$ cat src/rtl/fetch_pkg.sv
// Shared types and defaults for the instruction fetch front end.
// Holds the FSM encoding, the buffered {pc, instr} entry and reset-time defaults.
package fetch_pkg;

  localparam int          INSTR_W             = 32;
  localparam int          DEF_MAX_OUTSTANDING = 2;
  localparam logic [31:0] DEF_RESET_PC        = 32'h0000_0000;

  typedef enum logic [1:0] {
    ST_BOOT  = 2'd0,
    ST_RUN   = 2'd1,
    ST_FAULT = 2'd2
  } fetch_state_t;

  typedef struct packed {
    logic [31:0]        pc;
    logic [INSTR_W-1:0] instr;
  } fetch_entry_t;

endpackage

$ cat src/rtl/pc_fetch_unit_if.sv
// Fetch unit bus: imem request/response, decode handoff and redirect input.
// master = the fetch unit, slave = memory/decode/branch environment.
interface pc_fetch_unit_if;
  import fetch_pkg::*;

  logic               imem_req_valid;
  logic               imem_req_ready;
  logic [31:0]        imem_req_addr;
  logic               imem_rsp_valid;
  logic [INSTR_W-1:0] imem_rsp_data;
  logic               dec_valid;
  logic               dec_ready;
  logic [INSTR_W-1:0] dec_instr;
  logic [31:0]        dec_pc;
  logic               redirect_valid;
  logic [31:0]        redirect_pc;
  logic               fetch_fault;

  modport master (
    output imem_req_valid, imem_req_addr, dec_valid, dec_instr, dec_pc, fetch_fault,
    input  imem_req_ready, imem_rsp_valid, imem_rsp_data, dec_ready, redirect_valid, redirect_pc
  );

  modport slave (
    input  imem_req_valid, imem_req_addr, dec_valid, dec_instr, dec_pc, fetch_fault,
    output imem_req_ready, imem_rsp_valid, imem_rsp_data, dec_ready, redirect_valid, redirect_pc
  );

endinterface

$ cat src/rtl/fetch_buffer.sv
// Two-entry {pc, instr} FIFO; push visible at the head one cycle later.
// No internal backpressure: the caller's credit scheme keeps pushes off a full buffer.
module fetch_buffer
  import fetch_pkg::*;
(
  input  logic         clock,
  input  logic         reset_n,
  input  logic         push,
  input  fetch_entry_t push_dat,
  input  logic         pop,
  input  logic         flush,
  output fetch_entry_t head_dat,
  output logic [1:0]   count,
  output logic         valid
);

  fetch_entry_t r_mem [2];
  logic         r_wptr, r_rptr;
  logic [1:0]   r_count;
  logic         w_push, w_pop;

  assign w_pop  = pop && (r_count != 2'd0);
  assign w_push = push && ((r_count != 2'd2) || w_pop);

  always_ff @(posedge clock) begin
    if (!reset_n || flush) begin
      r_wptr  <= 1'b0;
      r_rptr  <= 1'b0;
      r_count <= 2'd0;
    end else begin
      if (w_push) begin
        r_mem[r_wptr] <= push_dat;
        r_wptr        <= ~r_wptr;
      end
      if (w_pop) r_rptr <= ~r_rptr;
      r_count <= r_count + {1'b0, w_push} - {1'b0, w_pop};
    end
  end

  assign head_dat = r_mem[r_rptr];
  assign count    = r_count;
  assign valid    = (r_count != 2'd0);

endmodule

$ cat src/rtl/pc_fetch_unit.sv
// Sequential instruction fetcher with redirect, stale-response discard and misaligned-target fault.
// Rsp-to-decode latency 1 cycle; requests stall while in-flight + buffered reaches MAX_OUTSTANDING.
module pc_fetch_unit
  import fetch_pkg::*;
#(
  parameter logic [31:0] RESET_PC        = DEF_RESET_PC,
  parameter int          MAX_OUTSTANDING = DEF_MAX_OUTSTANDING
) (
  input logic             clock,
  input logic             reset_n,
  pc_fetch_unit_if.master bus
);

  localparam logic [2:0] LP_MAX_OCC = 3'(MAX_OUTSTANDING);

  fetch_state_t r_state, w_state_nxt;
  logic [31:0]  r_fetch_pc, r_rsp_pc;
  logic [1:0]   r_outstanding, r_discard;
  logic [1:0]   w_outstanding_nxt, w_discard_nxt;
  logic [1:0]   w_buf_count;
  logic         w_buf_valid;
  fetch_entry_t w_head, w_push_dat;
  logic [2:0]   w_occ;
  logic         w_req_valid, w_redir_ok, w_redir_bad, w_req_fire;
  logic         w_rsp_drop, w_push, w_pop, w_flush;

  assign w_occ = {1'b0, r_outstanding} + {1'b0, w_buf_count};

  always_ff @(posedge clock) begin
    if (!reset_n) r_state <= ST_BOOT;
    else          r_state <= w_state_nxt;
  end

  always_comb begin
    w_state_nxt = r_state;
    w_req_valid = 1'b0;
    w_redir_ok  = 1'b0;
    w_redir_bad = 1'b0;
    case (r_state)
      ST_BOOT: w_state_nxt = ST_RUN;
      ST_RUN: begin
        w_req_valid = (w_occ < LP_MAX_OCC) && !bus.redirect_valid;
        if (bus.redirect_valid) begin
          if (bus.redirect_pc[1:0] != 2'b00) begin
            w_redir_bad = 1'b1;
            w_state_nxt = ST_FAULT;
          end else begin
            w_redir_ok = 1'b1;
          end
        end
      end
      ST_FAULT: w_state_nxt = ST_FAULT;
      default:  w_state_nxt = ST_BOOT;
    endcase
  end

  assign w_req_fire = w_req_valid && bus.imem_req_ready;
  assign w_flush    = w_redir_ok || w_redir_bad;
  assign w_rsp_drop = w_flush || (r_discard != 2'd0) || (r_state != ST_RUN);
  assign w_push     = bus.imem_rsp_valid && !w_rsp_drop;
  assign w_pop      = w_buf_valid && bus.dec_ready;

  assign w_outstanding_nxt = r_outstanding + {1'b0, w_req_fire} - {1'b0, bus.imem_rsp_valid};

  // Every request still in flight after a redirect belongs to the old path.
  always_comb begin
    w_discard_nxt = r_discard;
    if (w_redir_ok)                                    w_discard_nxt = w_outstanding_nxt;
    else if (bus.imem_rsp_valid && r_discard != 2'd0)  w_discard_nxt = r_discard - 2'd1;
  end

  // Kept responses come back in request order, so their pc is a running +4 from the last target.
  always_ff @(posedge clock) begin
    if (!reset_n) begin
      r_fetch_pc    <= RESET_PC;
      r_rsp_pc      <= RESET_PC;
      r_outstanding <= 2'd0;
      r_discard     <= 2'd0;
    end else begin
      r_outstanding <= w_outstanding_nxt;
      r_discard     <= w_discard_nxt;
      if (w_redir_ok) begin
        r_fetch_pc <= bus.redirect_pc;
        r_rsp_pc   <= bus.redirect_pc;
      end else begin
        if (w_req_fire) r_fetch_pc <= r_fetch_pc + 32'd4;
        if (w_push)     r_rsp_pc   <= r_rsp_pc + 32'd4;
      end
    end
  end

  assign w_push_dat = '{pc: r_rsp_pc, instr: bus.imem_rsp_data};

  fetch_buffer u_buf (
    .clock    (clock),
    .reset_n  (reset_n),
    .push     (w_push),
    .push_dat (w_push_dat),
    .pop      (w_pop),
    .flush    (w_flush),
    .head_dat (w_head),
    .count    (w_buf_count),
    .valid    (w_buf_valid)
  );

  assign bus.imem_req_valid = w_req_valid;
  assign bus.imem_req_addr  = r_fetch_pc;
  assign bus.dec_valid      = w_buf_valid;
  assign bus.dec_instr      = w_head.instr;
  assign bus.dec_pc         = w_head.pc;
  assign bus.fetch_fault    = (r_state == ST_FAULT);

endmodule
$ cat src/flat_wrapper.sv
// flat-port wrapper written by rule: the top's interface ports become plain ports
module pc_fetch_unit_flat import fetch_pkg::*;
#(
  parameter logic [31:0] RESET_PC        = DEF_RESET_PC,
  parameter int          MAX_OUTSTANDING = DEF_MAX_OUTSTANDING
)
  (clock, reset_n, bus_imem_req_valid, bus_imem_req_addr, bus_dec_valid, bus_dec_instr, bus_dec_pc, bus_fetch_fault, bus_imem_req_ready, bus_imem_rsp_valid, bus_imem_rsp_data, bus_dec_ready, bus_redirect_valid, bus_redirect_pc);
  pc_fetch_unit_if bus_i ();
  input logic clock;
  input logic reset_n;
  output wire logic [$bits(bus_i.imem_req_valid)-1:0] bus_imem_req_valid;
  output wire logic [$bits(bus_i.imem_req_addr)-1:0] bus_imem_req_addr;
  output wire logic [$bits(bus_i.dec_valid)-1:0] bus_dec_valid;
  output wire logic [$bits(bus_i.dec_instr)-1:0] bus_dec_instr;
  output wire logic [$bits(bus_i.dec_pc)-1:0] bus_dec_pc;
  output wire logic [$bits(bus_i.fetch_fault)-1:0] bus_fetch_fault;
  input wire logic [$bits(bus_i.imem_req_ready)-1:0] bus_imem_req_ready;
  input wire logic [$bits(bus_i.imem_rsp_valid)-1:0] bus_imem_rsp_valid;
  input wire logic [$bits(bus_i.imem_rsp_data)-1:0] bus_imem_rsp_data;
  input wire logic [$bits(bus_i.dec_ready)-1:0] bus_dec_ready;
  input wire logic [$bits(bus_i.redirect_valid)-1:0] bus_redirect_valid;
  input wire logic [$bits(bus_i.redirect_pc)-1:0] bus_redirect_pc;
  assign bus_imem_req_valid = bus_i.imem_req_valid;
  assign bus_imem_req_addr = bus_i.imem_req_addr;
  assign bus_dec_valid = bus_i.dec_valid;
  assign bus_dec_instr = bus_i.dec_instr;
  assign bus_dec_pc = bus_i.dec_pc;
  assign bus_fetch_fault = bus_i.fetch_fault;
  assign bus_i.imem_req_ready = bus_imem_req_ready;
  assign bus_i.imem_rsp_valid = bus_imem_rsp_valid;
  assign bus_i.imem_rsp_data = bus_imem_rsp_data;
  assign bus_i.dec_ready = bus_dec_ready;
  assign bus_i.redirect_valid = bus_redirect_valid;
  assign bus_i.redirect_pc = bus_redirect_pc;
  pc_fetch_unit #(.RESET_PC(RESET_PC), .MAX_OUTSTANDING(MAX_OUTSTANDING)) u_core (.clock(clock), .reset_n(reset_n), .bus(bus_i));
endmodule
$ cat config.mk
export PLATFORM = ihp-sg13g2
export DESIGN_NAME = pc_fetch_unit_flat
export DESIGN_NICKNAME = d
export VERILOG_FILES = /design/src/rtl/fetch_pkg.sv /design/src/rtl/pc_fetch_unit_if.sv /design/src/rtl/fetch_buffer.sv /design/src/rtl/pc_fetch_unit.sv /design/src/flat_wrapper.sv
export SDC_FILE = /design/constraint.sdc
export NUM_CORES = 1
export LEC_CHECK = 0
export ABC_CLOCK_PERIOD_IN_PS = 3050
export BUFFER_PORTS_ARGS = -buffer_cell sg13g2_buf_2
export CAP_MARGIN = 10
export CELL_PAD_IN_SITES_DETAIL_PLACEMENT = 0
export CELL_PAD_IN_SITES_GLOBAL_PLACEMENT = 1
export CORE_UTILIZATION = 50
export DETAILED_ROUTE_END_ITERATION = 12
export GPL_TIMING_DRIVEN = 0
export PLACE_DENSITY_LB_ADDON = 0.1
export SETUP_SLACK_MARGIN = 0.4
export SLEW_MARGIN = 0
export SYNTH_ARGS = -nofsm -noshare
export SYNTH_HDL_FRONTEND = slang
export SYNTH_SLANG_ARGS = --single-unit
$ cat constraint.sdc
create_clock -name clock -period 3.05 [get_ports clock]
set_input_delay 0.1525 -clock clock [delete_from_list [all_inputs] [get_ports clock]]
set_output_delay 0.1525 -clock clock [all_outputs]
set_load 0.05 [all_outputs]
$ cat ihp-sg13g2_excerpts/config.mk
# From ihp-sg13g2/config.mk (excerpt)
# A value set with ?= is a default, which the design's own settings replace.
export DONT_USE_CELLS += \
sg13g2_lgcp_1 \
sg13g2_sighold \
sg13g2_slgcp_1 \
sg13g2_dfrbp_2
export MIN_ROUTING_LAYER    ?= Metal2
export MAX_ROUTING_LAYER    ?= Metal5
$ cat ihp-sg13g2_excerpts/tech.lef
# From ihp-sg13g2/lef/sg13g2_tech.lef (excerpt)
LAYER Metal1
  TYPE ROUTING ;
  DIRECTION HORIZONTAL ;
  PITCH 0.42 ;
  WIDTH 0.16 ;
END Metal1
LAYER Metal2
  TYPE ROUTING ;
  DIRECTION VERTICAL ;
  PITCH 0.48 ;
  WIDTH 0.20 ;
END Metal2
LAYER Metal3
  TYPE ROUTING ;
  DIRECTION HORIZONTAL ;
  PITCH 0.42 ;
  WIDTH 0.20 ;
END Metal3
LAYER Metal4
  TYPE ROUTING ;
  DIRECTION VERTICAL ;
  PITCH 0.48 ;
  WIDTH 0.20 ;
END Metal4
LAYER Metal5
  TYPE ROUTING ;
  DIRECTION HORIZONTAL ;
  PITCH 0.42 ;
  WIDTH 0.20 ;
END Metal5
# From ihp-sg13g2/lef/sg13g2_stdcell.lef (excerpt)
SITE CoreSite
  CLASS CORE ;
  SIZE 0.48 BY 3.78 ;
END CoreSite
$ cat ihp-sg13g2_excerpts/setRC.tcl
# From ihp-sg13g2/setRC.tcl (excerpt)
# kohm/um and pF/um, for estimates until the routed wires are extracted.
set_layer_rc -layer Metal2 -resistance 2.53519E-03 -capacitance 1.69121E-04
set_layer_rc -layer Metal3 -resistance 1.54329E-03 -capacitance 1.82832E-04
set_layer_rc -layer Metal4 -resistance 6.31424E-04 -capacitance 1.66454E-04
set_layer_rc -layer Metal5 -resistance 6.84051E-04 -capacitance 8.57431E-05
set_wire_rc -signal -resistance 2.07259E-03 -capacitance 1.73072E-04
set_wire_rc -clock -resistance 2.48603E-03 -capacitance 1.44812E-04
$ cat ihp-sg13g2_excerpts/cells.lib
/* Excerpt of the cell library that the flow read, with its values unchanged. Cells: for some kinds
   of gate, the type with the most total area after synthesis. Some cells of the worst setup path
   after synthesis are included. Delay tables are given for some arcs of that path, cut to the rows
   and columns near its slews and loads. Where several tables fit an arc's edges, the slowest sets
   its delay; tables that set no delay on this path are left out. Further tables are examples, with
   their first few index points only. Everything else is left out. */
/* ihp-sg13g2/lib/sg13g2_stdcell_typ_1p20V_25C.lib */
library (sg13g2_stdcell_typ_1p20V_25C) {
  delay_model : table_lookup;
  capacitive_load_unit (1,pf);
  leakage_power_unit : "1pW";
  time_unit : "1ns";
  voltage_unit : "1V";
  input_threshold_pct_fall : 50;
  input_threshold_pct_rise : 50;
  nom_temperature : 25;
  nom_voltage : 1.2;
  output_threshold_pct_fall : 50;
  output_threshold_pct_rise : 50;
  slew_lower_threshold_pct_fall : 20;
  slew_lower_threshold_pct_rise : 20;
  slew_upper_threshold_pct_fall : 80;
  slew_upper_threshold_pct_rise : 80;
  operating_conditions (sg13g2_stdcell_typ_1p20V_25C) {
    process : 1;
    temperature : 25;
    voltage : 1.2;
  }
  lu_table_template (TIMING_DELAY_7x7ds1) {
    variable_1 : input_net_transition;
    variable_2 : total_output_net_capacitance;
  }
  power_lut_template (passive_POWER_7x1ds1) {
    variable_1 : input_transition_time;
  }
  cell (sg13g2_a21oi_1) {
    area : 9.072;
    cell_leakage_power : 114.477;
    pin (Y) {
      direction : "output";
      function : "!((A1*A2)+B1)";
      timing () {
        related_pin : "A2";
        timing_sense : negative_unate;
        timing_type : combinational;
        cell_fall (TIMING_DELAY_7x7ds1) {
          index_1 ("0.0186, 0.0966");
          index_2 ("0.001, 0.0234");
          values ( \
            "0.0437264, 0.138243", \
            "0.0725252, 0.175583" \
          );
        }
      }
    }
    pin (A1) {
      direction : "input";
      capacitance : 0.00301392;
      rise_capacitance : 0.00298592;
      fall_capacitance : 0.00304192;
    }
    pin (A2) {
      direction : "input";
      capacitance : 0.00304949;
      rise_capacitance : 0.00309582;
      fall_capacitance : 0.00300316;
    }
    pin (B1) {
      direction : "input";
      capacitance : 0.00287829;
      rise_capacitance : 0.0029488;
      fall_capacitance : 0.00280779;
    }
  }
  cell (sg13g2_and4_1) {
    area : 14.5152;
    cell_leakage_power : 151.909;
    pin (X) {
      direction : "output";
      function : "(A*B*C*D)";
    }
    pin (A) {
      direction : "input";
      capacitance : 0.00236977;
      rise_capacitance : 0.0023564;
      fall_capacitance : 0.00238314;
    }
    pin (B) {
      direction : "input";
      capacitance : 0.00249579;
      rise_capacitance : 0.00253026;
      fall_capacitance : 0.00246131;
    }
    pin (C) {
      direction : "input";
      capacitance : 0.00249119;
      rise_capacitance : 0.00253497;
      fall_capacitance : 0.00244741;
    }
    pin (D) {
      direction : "input";
      capacitance : 0.00249915;
      rise_capacitance : 0.00255237;
      fall_capacitance : 0.00244592;
    }
  }
  cell (sg13g2_dfrbpq_1) {
    area : 48.9888;
    cell_leakage_power : 510.516;
    pin (Q) {
      direction : "output";
      function : "IQ";
      timing () {
        related_pin : "CLK";
        timing_sense : non_unate;
        timing_type : rising_edge;
        cell_rise (TIMING_DELAY_7x7ds1) {
          index_1 ("0.0186, 0.0966");
          index_2 ("0.039, 0.0648, 0.108");
          values ( \
            "0.264872, 0.336742, 0.456284", \
            "0.303134, 0.374646, 0.494267" \
          );
        }
      }
    }
    pin (CLK) {
      direction : "input";
      capacitance : 0.00276968;
      rise_capacitance : 0.00296935;
      fall_capacitance : 0.00253673;
      internal_power () {
        rise_power (passive_POWER_7x1ds1) {
          index_1 ("0.0186, 0.0966");
          values ( \
            "0.0110468, 0.0106605" \
          );
        }
      }
    }
    pin (D) {
      direction : "input";
      capacitance : 0.00141962;
      rise_capacitance : 0.00140953;
      fall_capacitance : 0.00142972;
    }
    pin (RESET_B) {
      direction : "input";
      capacitance : 0.00508666;
      rise_capacitance : 0.00509659;
      fall_capacitance : 0.00507838;
    }
    ff (IQ,IQN) {
      clear : "RESET_B'";
      clocked_on : "CLK";
      next_state : "D";
    }
  }
  cell (sg13g2_mux2_1) {
    area : 18.144;
    cell_leakage_power : 246.339;
    pin (X) {
      direction : "output";
      function : "(!S*A0)+(S*A1)";
    }
    pin (A0) {
      direction : "input";
      capacitance : 0.00278055;
      rise_capacitance : 0.00282301;
      fall_capacitance : 0.00273808;
    }
    pin (A1) {
      direction : "input";
      capacitance : 0.00288461;
      rise_capacitance : 0.0029269;
      fall_capacitance : 0.00284232;
    }
    pin (S) {
      direction : "input";
      capacitance : 0.00505031;
      rise_capacitance : 0.00509659;
      fall_capacitance : 0.00500403;
    }
  }
  cell (sg13g2_nand3_1) {
    area : 9.072;
    pin (Y) {
      direction : "output";
      function : "!(A*B*C)";
      timing () {
        related_pin : "A";
        timing_sense : negative_unate;
        timing_type : combinational;
        cell_fall (TIMING_DELAY_7x7ds1) {
          index_1 ("0.0966, 0.174, 0.3294, 0.6408");
          index_2 ("0.001, 0.0234, 0.039");
          values ( \
            "0.0694206, 0.217081, 0.310674", \
            "0.0856332, 0.252329, 0.347774", \
            "0.108146, 0.311207, 0.416124", \
            "0.140848, 0.401689, 0.527262" \
          );
        }
      }
    }
    pin (A) {
      direction : "input";
      capacitance : 0.00287977;
      rise_capacitance : 0.00291574;
      fall_capacitance : 0.0028438;
    }
    pin (B) {
      direction : "input";
      capacitance : 0.00300949;
      rise_capacitance : 0.00311491;
      fall_capacitance : 0.00290407;
    }
    pin (C) {
      direction : "input";
      capacitance : 0.00297917;
      rise_capacitance : 0.00310025;
      fall_capacitance : 0.00285809;
    }
  }
  cell (sg13g2_nor4_1) {
    area : 10.8864;
    pin (Y) {
      direction : "output";
      function : "!(A+B+C+D)";
      timing () {
        related_pin : "B";
        timing_sense : negative_unate;
        timing_type : combinational;
        cell_rise (TIMING_DELAY_7x7ds1) {
          index_1 ("0.0966, 0.174");
          index_2 ("0.001, 0.0234");
          values ( \
            "0.136035, 0.404107", \
            "0.152795, 0.425111" \
          );
        }
      }
    }
    pin (A) {
      direction : "input";
      capacitance : 0.00298675;
      rise_capacitance : 0.0029524;
      fall_capacitance : 0.00302109;
    }
    pin (B) {
      direction : "input";
      capacitance : 0.003003;
      rise_capacitance : 0.00299387;
      fall_capacitance : 0.00301212;
    }
    pin (C) {
      direction : "input";
      capacitance : 0.00297233;
      rise_capacitance : 0.00298617;
      fall_capacitance : 0.00295848;
    }
    pin (D) {
      direction : "input";
      capacitance : 0.00283259;
      rise_capacitance : 0.00292446;
      fall_capacitance : 0.00274073;
    }
  }
  cell (sg13g2_xnor2_1) {
    area : 14.5152;
    cell_leakage_power : 194.767;
    pin (Y) {
      direction : "output";
      function : "!(A^B)";
      timing () {
        related_pin : "B";
        timing_sense : positive_unate;
        timing_type : combinational;
        when : "A";
        cell_rise (TIMING_DELAY_7x7ds1) {
          index_1 ("0.0186, 0.0966, 0.174");
          index_2 ("0.001, 0.0234, 0.039");
          values ( \
            "0.0680719, 0.134896, 0.177704", \
            "0.100331, 0.168662, 0.211868", \
            "0.121679, 0.190904, 0.234317" \
          );
        }
      }
    }
    pin (A) {
      direction : "input";
      capacitance : 0.00562179;
      rise_capacitance : 0.00565498;
      fall_capacitance : 0.0055886;
    }
    pin (B) {
      direction : "input";
      capacitance : 0.00508831;
      rise_capacitance : 0.00510961;
      fall_capacitance : 0.00506701;
    }
  }
}
======== Yosys cells after proc, flatten, opt, wreduce, memory -nomap -nowiden ========
Memories as Yosys holds them, arrays and structs flattened. A register that Yosys moved wholly into a read port is not among the register bits.
Cells that the tools add are included.
word-level totals
  input bits .............................. 70
  memories ................................ 1
  bits in registers ....................... 74
  memory bits (writable) .................. 128
cells by class
  order comparisons ....................... 1
  muxes and demuxes ....................... 21
  bitwise gates (word level) .............. 2
  equal/unequal tests ..................... 6
  $add $sub $neg .......................... 8
  reduce and logical (&&, ||, !) cells .... 23
memories
  name                words  bits a word  read ports  clocked after memory_dff  write ports  line                text
  u_core.u_buf.r_mem  2      64           1           1                         1            fetch_buffer.sv:17  fetch_entry_t r_mem [2];
operators with widths
  kind                                                                      number
  32-bit 2-to-1 mux                                                         4
  32-bit by 3-bit adder with 32-bit output (second input constant)          2
  1-bit 2-to-1 mux                                                          12
  2-bit nonzero test                                                        6
  2-bit 2-to-1 mux                                                          4
  1-bit logical AND                                                         7
  2-bit case mux with 3 select lines                                        1
  1-bit logical OR                                                          5
  2-bit by 1-bit adder with 2-bit output                                    2
  2-bit by 1-bit inequality test with 1-bit output (second input constant)  2
  2-bit inequality test (second input constant)                             2
  2-bit by 1-bit subtractor with 2-bit output                               2
  2-bit by 2-bit adder with 3-bit output                                    1
  1-bit zero test                                                           3
  3-bit by 2-bit < comparator with 1-bit output (second input constant)     1
  2-bit by 1-bit equality test with 1-bit output (second input constant)    1
  2-bit equality test (second input constant)                               1
  2-bit zero test                                                           1
  1-bit inverter                                                            2
  2-bit AND reduction                                                       1
  2-bit by 1-bit subtractor with 2-bit output (second input constant)       1

======== Depth between registers and ports, before layout ========
  word-level depth ........................ 13
  depth in mapped cells ................... 9
  depth with buffers taken out ............ 5

======== By module ========
From an unflattened synthesis, not the netlist that was laid out.
second synthesis, totals
  cell total of the unflattened synthesis .. 815
  area, all modules ....................... 18,243.8 um^2
by module, submodules not included
  module         seq. area each (um^2)  times used  cells an instance  area an instance (um^2)
  fetch_buffer   6,515.5                1           375                10,802.9
  pc_fetch_unit  3,233.3                1           440                7,440.9

======== Least setup slack after synthesis ========
OpenSTA, ideal clock, no wires.
  path kind ............................... flip-flop to flip-flop
  start point ............................. register u_core.r_fetch_pc[2], in the netlist u_core.bus.imem_req_addr[2]
  end point ............................... register u_core.r_fetch_pc[27], in the netlist u_core.bus.imem_req_addr[27]
  data arrival time ....................... 1.254 ns
  data required time ...................... 2.925 ns
  library setup time ...................... 0.125 ns
  clock period less this slack ............ 1.378 ns
  cell stages (with the launch flop) ...... 9
  setup slack ............................. 1.672 ns
  cells stage by stage .................... dfrbpq_1 nand3_1 buf_1 or2_1 buf_1 buf_1 nor4_1 xnor2_1 a21oi_1
on the way
  word-level cells in the longest chain between the ends .. 3
RTL lines
  element                                   line                 text
  start, declared                           pc_fetch_unit.sv:17  logic [31:0] r_fetch_pc, r_rsp_pc;
  start signal, assigned                    pc_fetch_unit.sv:83  r_fetch_pc <= bus.redirect_pc;
  start signal, assigned                    pc_fetch_unit.sv:86  if (w_req_fire) r_fetch_pc <= r_fetch_pc + 32'd4;
  32-bit by 3-bit adder with 32-bit output  pc_fetch_unit.sv:86
  32-bit 2-to-1 mux                         pc_fetch_unit.sv:86
  32-bit 2-to-1 mux                         pc_fetch_unit.sv:82  if (w_redir_ok) begin
Every way passes these cells. The select of a mux whose other input is x is not followed.
A chain may end at the register's enable or synchronous reset.

======== Worst setup path after layout ========
  start point ............................. register u_core.r_state[0]
  end point ............................... register u_core.r_rsp_pc[30]
on the way
  word-level cells in the longest chain between the ends .. 8
  elaborated cells on any way between the ends .. 11
  those cells by class .................... 2 x eq/ne; 3 x mux; 6 x reduce/logical
RTL lines
  element                                         line                 text
  start, declared                                 pc_fetch_unit.sv:16  fetch_state_t r_state, w_state_nxt;
  start signal, assigned                          pc_fetch_unit.sv:31  else r_state <= w_state_nxt;
  2-bit by 1-bit equality test with 1-bit output  pc_fetch_unit.sv:39  case (r_state)
  1-bit 2-to-1 mux                                pc_fetch_unit.sv:39
  1-bit logical OR                                pc_fetch_unit.sv:58  assign w_flush = w_redir_ok || w_redir_bad;
  1-bit logical OR (2 in a row)                   pc_fetch_unit.sv:59  assign w_rsp_drop = w_flush || (r_discard != 2'd0) || (r_state != ST_RUN);
  1-bit zero test                                 pc_fetch_unit.sv:60  assign w_push = bus.imem_rsp_valid && !w_rsp_drop;
  1-bit logical AND                               pc_fetch_unit.sv:60
  2-bit nonzero test (no line)                    n/a
  end signal, assigned                            pc_fetch_unit.sv:84  r_rsp_pc <= bus.redirect_pc;
  end signal, assigned                            pc_fetch_unit.sv:87  if (w_push) r_rsp_pc <= r_rsp_pc + 32'd4;
  end, declared                                   pc_fetch_unit.sv:17
Parallel ways exist; a longest one is shown, timed or not.

======== Cells and area after synthesis, for the excerpt's cell types ========
cells by type
  cell type                      number  area (um^2)
  dfrbpq_1                       195     9,552.8
  mux2_1                         189     3,429.2
  a21oi_1                        60      544.3
  xnor2_1                        33      479.0
  and4_1                         24      348.4
  nor4_1                         25      272.2
  nand3_1                        16      145.2
  types not in the excerpt (28)  282     2,725.2
  all cells                      824     17,496.2

======== Slew, load and delay along the worst setup path after synthesis ========
OpenSTA, ideal clock, no wires.
start of the path
  path kind ............................... flip-flop to flip-flop
  launch clock arrival .................... 0.0000 ns
arcs
  cell type  timing arc  edges         input transition (ns)  load capacitance (pF)  arc delay (ns)
  dfrbpq_1   CLK -> Q    rise -> rise  0.0000                 0.0646                 0.3272
  nand3_1    A -> Y      rise -> fall  0.2684                 0.0022                 0.1097
  buf_1      A -> X      fall -> fall  0.0845                 0.0144                 0.1143
  or2_1      A -> X      fall -> fall  0.0548                 0.0022                 0.1100
  buf_1      A -> X      fall -> fall  0.0274                 0.0105                 0.0799
  buf_1      A -> X      fall -> fall  0.0423                 0.0301                 0.1334
  nor4_1     B -> Y      fall -> rise  0.1000                 0.0051                 0.1860
  xnor2_1    B -> Y      rise -> rise  0.1595                 0.0031                 0.1241
  a21oi_1    A2 -> Y     rise -> fall  0.0818                 0.0014                 0.0690
at the end point
  data arrival time ....................... 1.2536 ns
  data required time ...................... 2.9252 ns
  setup slack ............................. 1.6716 ns

==> impl_metrics.yaml <==
status:
  status: "complete, but fails checks"
  failed_checks: "max-fanout violations"
sta:
  tightest_slew_ns: 0.3506
  clock_skew_ns: 0.004389
  hold_ws_ns: 0.02071
  hold_viol: 0
  relSlewSlack: 0.8602
  rsz0062_at_grt: "no"
  setup_viol: 0
  fin_crit_ns: 1.935
  final.setup.tns_ns: 0
  drv_fanout: 1
  fmax_ghz: 0.5168
  drv_slew: 0
  finalCritPeriodShare: 0.6344
global_routing:
  antenna_found_initial: 0
  grt_pass1_vias: 7917
  gr-usage-all-layers: 0.09860
  grt_max_degree: 17
  grt_first_pass_wirelength_mm: 55.48
  overflow: 0
critical_path:
  critPathKind: "reg -> reg"
  r2r_cells: 11
  end_kind: "flip-flop"
  r2r_start: "u_core.r_state[0]"
  worstPathArrival_ns: 2.19
  cp.required_ns: 3.31
  startpoint_type: "flip-flop"
  path_max_fanout: 8
  r2r_end: "u_core.r_rsp_pc[30]"
  rrSetupSlack_ns: 1.12
logic_synthesis:
  ys_types: 35
  synth_comb_area_leader: "multiplexers"
  synthXorXnorAreaFrac: 0.03236
  seq_area_frac_synth: 0.5460
  synth-compound-area-share: 0.05548
  synthMuxAreaShare: 0.1960
  synth_ff_type: "dfrbpq_1"
  netlist_instances: 824
  syn_area_sq_um: 17500
  avgSynthCellArea_sq_um: 21.23
  synth-simple-area-share: 0.1221
  synth_seq_cells: 195
  yosys_warnings: 1
layout:
  fill_cells: 1635
  syn_to_final_growth_pct: 30.40
  multiInputGateArea_sq_um: 7102
  antenna_cells: 0
  drive_gt1_frac: 0.1909
  layout_common_cells: "195 x dfrbpq_1, 195 x tiehi, 189 x mux2_1"
  regArea_sq_um: 9553
  fin_nets: 1384
power_and_ir_drop:
  pwr-share-seq: 0.543
  p_int_mw: 5.679
  switchingPower_mw: 1.396
  swShare: 0.1972
  power.density_nw_per_um2: 310.2
  leakage_nw: 895.5
  combPwrFrac: 0.126
  clkPwrFrac: 0.331
  peakVddDrop_v: 0.01104
die:
  die_area_sq_um: 49310
  die_w_um: 222.1
  num_rows: 49
  die_h_um: 222.1
  coreArea_sq_um: 34580
  taps: 0
  initial_core_util: 0.5059
  num_io_pins: 169
detailed_routing:
  drt_wl_total_mm: 36.72
  wirelength_metal2_mm: 19.14
  vias: 7379
  dr_wl_metal3_mm: 16.90
  dr.first_iter.drc_count: 367
  dr.pass1.iters: 4
  final_antenna_net_count: 0
  avgRoutedWirePerCell_um: 27.92
  via_per_inst: 5.611
  metal4_length_um: 664
  drc_errors: 0
cts:
  ctsLongestPathBuffers: 3
  clock_latency_ns: 0.37
  clkTransAtPathRegs_ns: 0.03
  clkSinkCount: 195
  cts_setup_buffers: 0
  cts_tree: "done"
  htreeDepth: 5
  clock-root-buffer: "buf_8"
  cts_made_buffers: 49
place:
  gp_congestion: 0.5447
  io_buffers: 162
  hpwl_mm: 28.29
flow_run:
  max_cap_violations: 0
min_path:
  hp-class: "in -> reg"
  holdPathStages: 3
  hp-start: "bus_redirect_pc[30]"
  min_to: "u_core.bus.imem_req_addr[30]"
## kinds of logic after synthesis
logic type / count (synthesis)
AOI/OAI and AO/OA: 104
xor gates and xnor gates: 39
buffers and inverters: 85
DFF: 195
muxes: 189
other: 2
and+or+nand+nor: 210
## repair_timing
action | CTS | global route
hold buffers | 35 | 0
gates resized for setup | 0 | 0
hold endpoints to repair | 67 | 0
## registers in the layout (all words and copies together), names as in the netlist, named ones only
register,cells
u_core.u_buf.r_mem,124
u_core.u_buf.count,2
u_core.r_rsp_pc,30
u_core.u_buf.r_rptr,1
u_core.r_state,2
u_core.bus.imem_req_addr,30
u_core.r_discard,2
u_core.u_buf.r_wptr,1
u_core.r_outstanding,2
## synth_stat cells (all sizes together), types with 16 or more instances
| master | count | area (sq um) |
|---|---|---|
| nand3 | 16 | 145.2 |
| and4 | 24 | 348.4 |
| nor4 | 28 | 337.5 |
| nor2 | 22 | 163.3 |
| nand2 | 18 | 130.6 |
| o21ai | 37 | 335.7 |
| xnor2 | 33 | 479.0 |
| nand2b | 24 | 217.7 |
| buf | 71 | 751.2 |
| nand4 | 17 | 185.1 |
| a21oi | 60 | 544.3 |
| nor3 | 30 | 293.9 |
| dfrbpq | 195 | 9553 |
| mux2 | 189 | 3429 |
## area by class of cell
class	instances	area share
inverters	14	0.003340
plain buffers	71	0.03293
clock inverters	3	0.0007158
clock buffers	49	0.06593
repair buffers	242	0.1038
tie cells	199	0.06331
multi-input cells	542	0.3113
flip-flops and latches	195	0.4187
## worst max-delay path: stages (launching register included)
cell and delay (ns):
dfrbpq_1 0.22, nor2b_2 0.14, buf_8 0.09, nand4_1 0.11
buf_4 0.13, nor4_2 0.17, buf_4 0.14, buf_1 0.19
buf_4 0.16, buf_1 0.20, nand4_1 0.15, and3_1 0.11
## worst max-delay path by stage
stage,slack (ns),to,cells after the start,startpoint
6_report,1.12,u_core.r_rsp_pc[30],11,u_core.r_state[0]
5_1_grt,0.94,u_core.r_rsp_pc[30],11,u_core.r_state[0]
4_1_cts,1.09,u_core.r_rsp_pc[30],11,u_core.r_state[0]
3_5_place_dp,1.10,u_core.r_rsp_pc[30],11,u_core.r_state[0]
3_3_place_gp,1.50,u_core.r_rsp_pc[30],9,u_core.r_state[0]
2_1_floorplan,1.67,u_core.bus.imem_req_addr[27],8,u_core.bus.imem_req_addr[2]
## power groups by stage
stage               sequential, mW  clock [mW]  combinational, mW
CTS                           3.84        2.37              0.893
global route                  3.86        2.47              0.951
detailed placement            3.87           0              0.858
finish                        3.84        2.34              0.891
floorplan                     3.87           0              0.597
global placement              3.87           0              0.848
## routing by layer
layer,track usage,vias to the layer above,share of wire
Metal4,0.001156,3,0.018
Metal2,0.2343,3348,0.52
Metal3,0.1654,136,0.46
Metal5,0,-,0.00019
Metal1,-,3892,-
## per-stage QoR
step | instance area, sq um | instances | util | setup slack [ns] | power (mW)
floorplan | 18930 | 1021 | - | 1.672 | 4.466
finish | 22810 | 1315 | 0.6597 | 1.115 | 7.076
global placement | 20400 | 1183 | 0.5897 | 1.502 | 4.715
CTS | 22810 | 1315 | 0.6597 | 1.089 | 7.104
global route | 22810 | 1315 | 0.6597 | 0.9391 | 7.277
detailed placement | 20720 | 1228 | 0.5992 | 1.099 | 4.733
(Power assumes the default switching activity.)
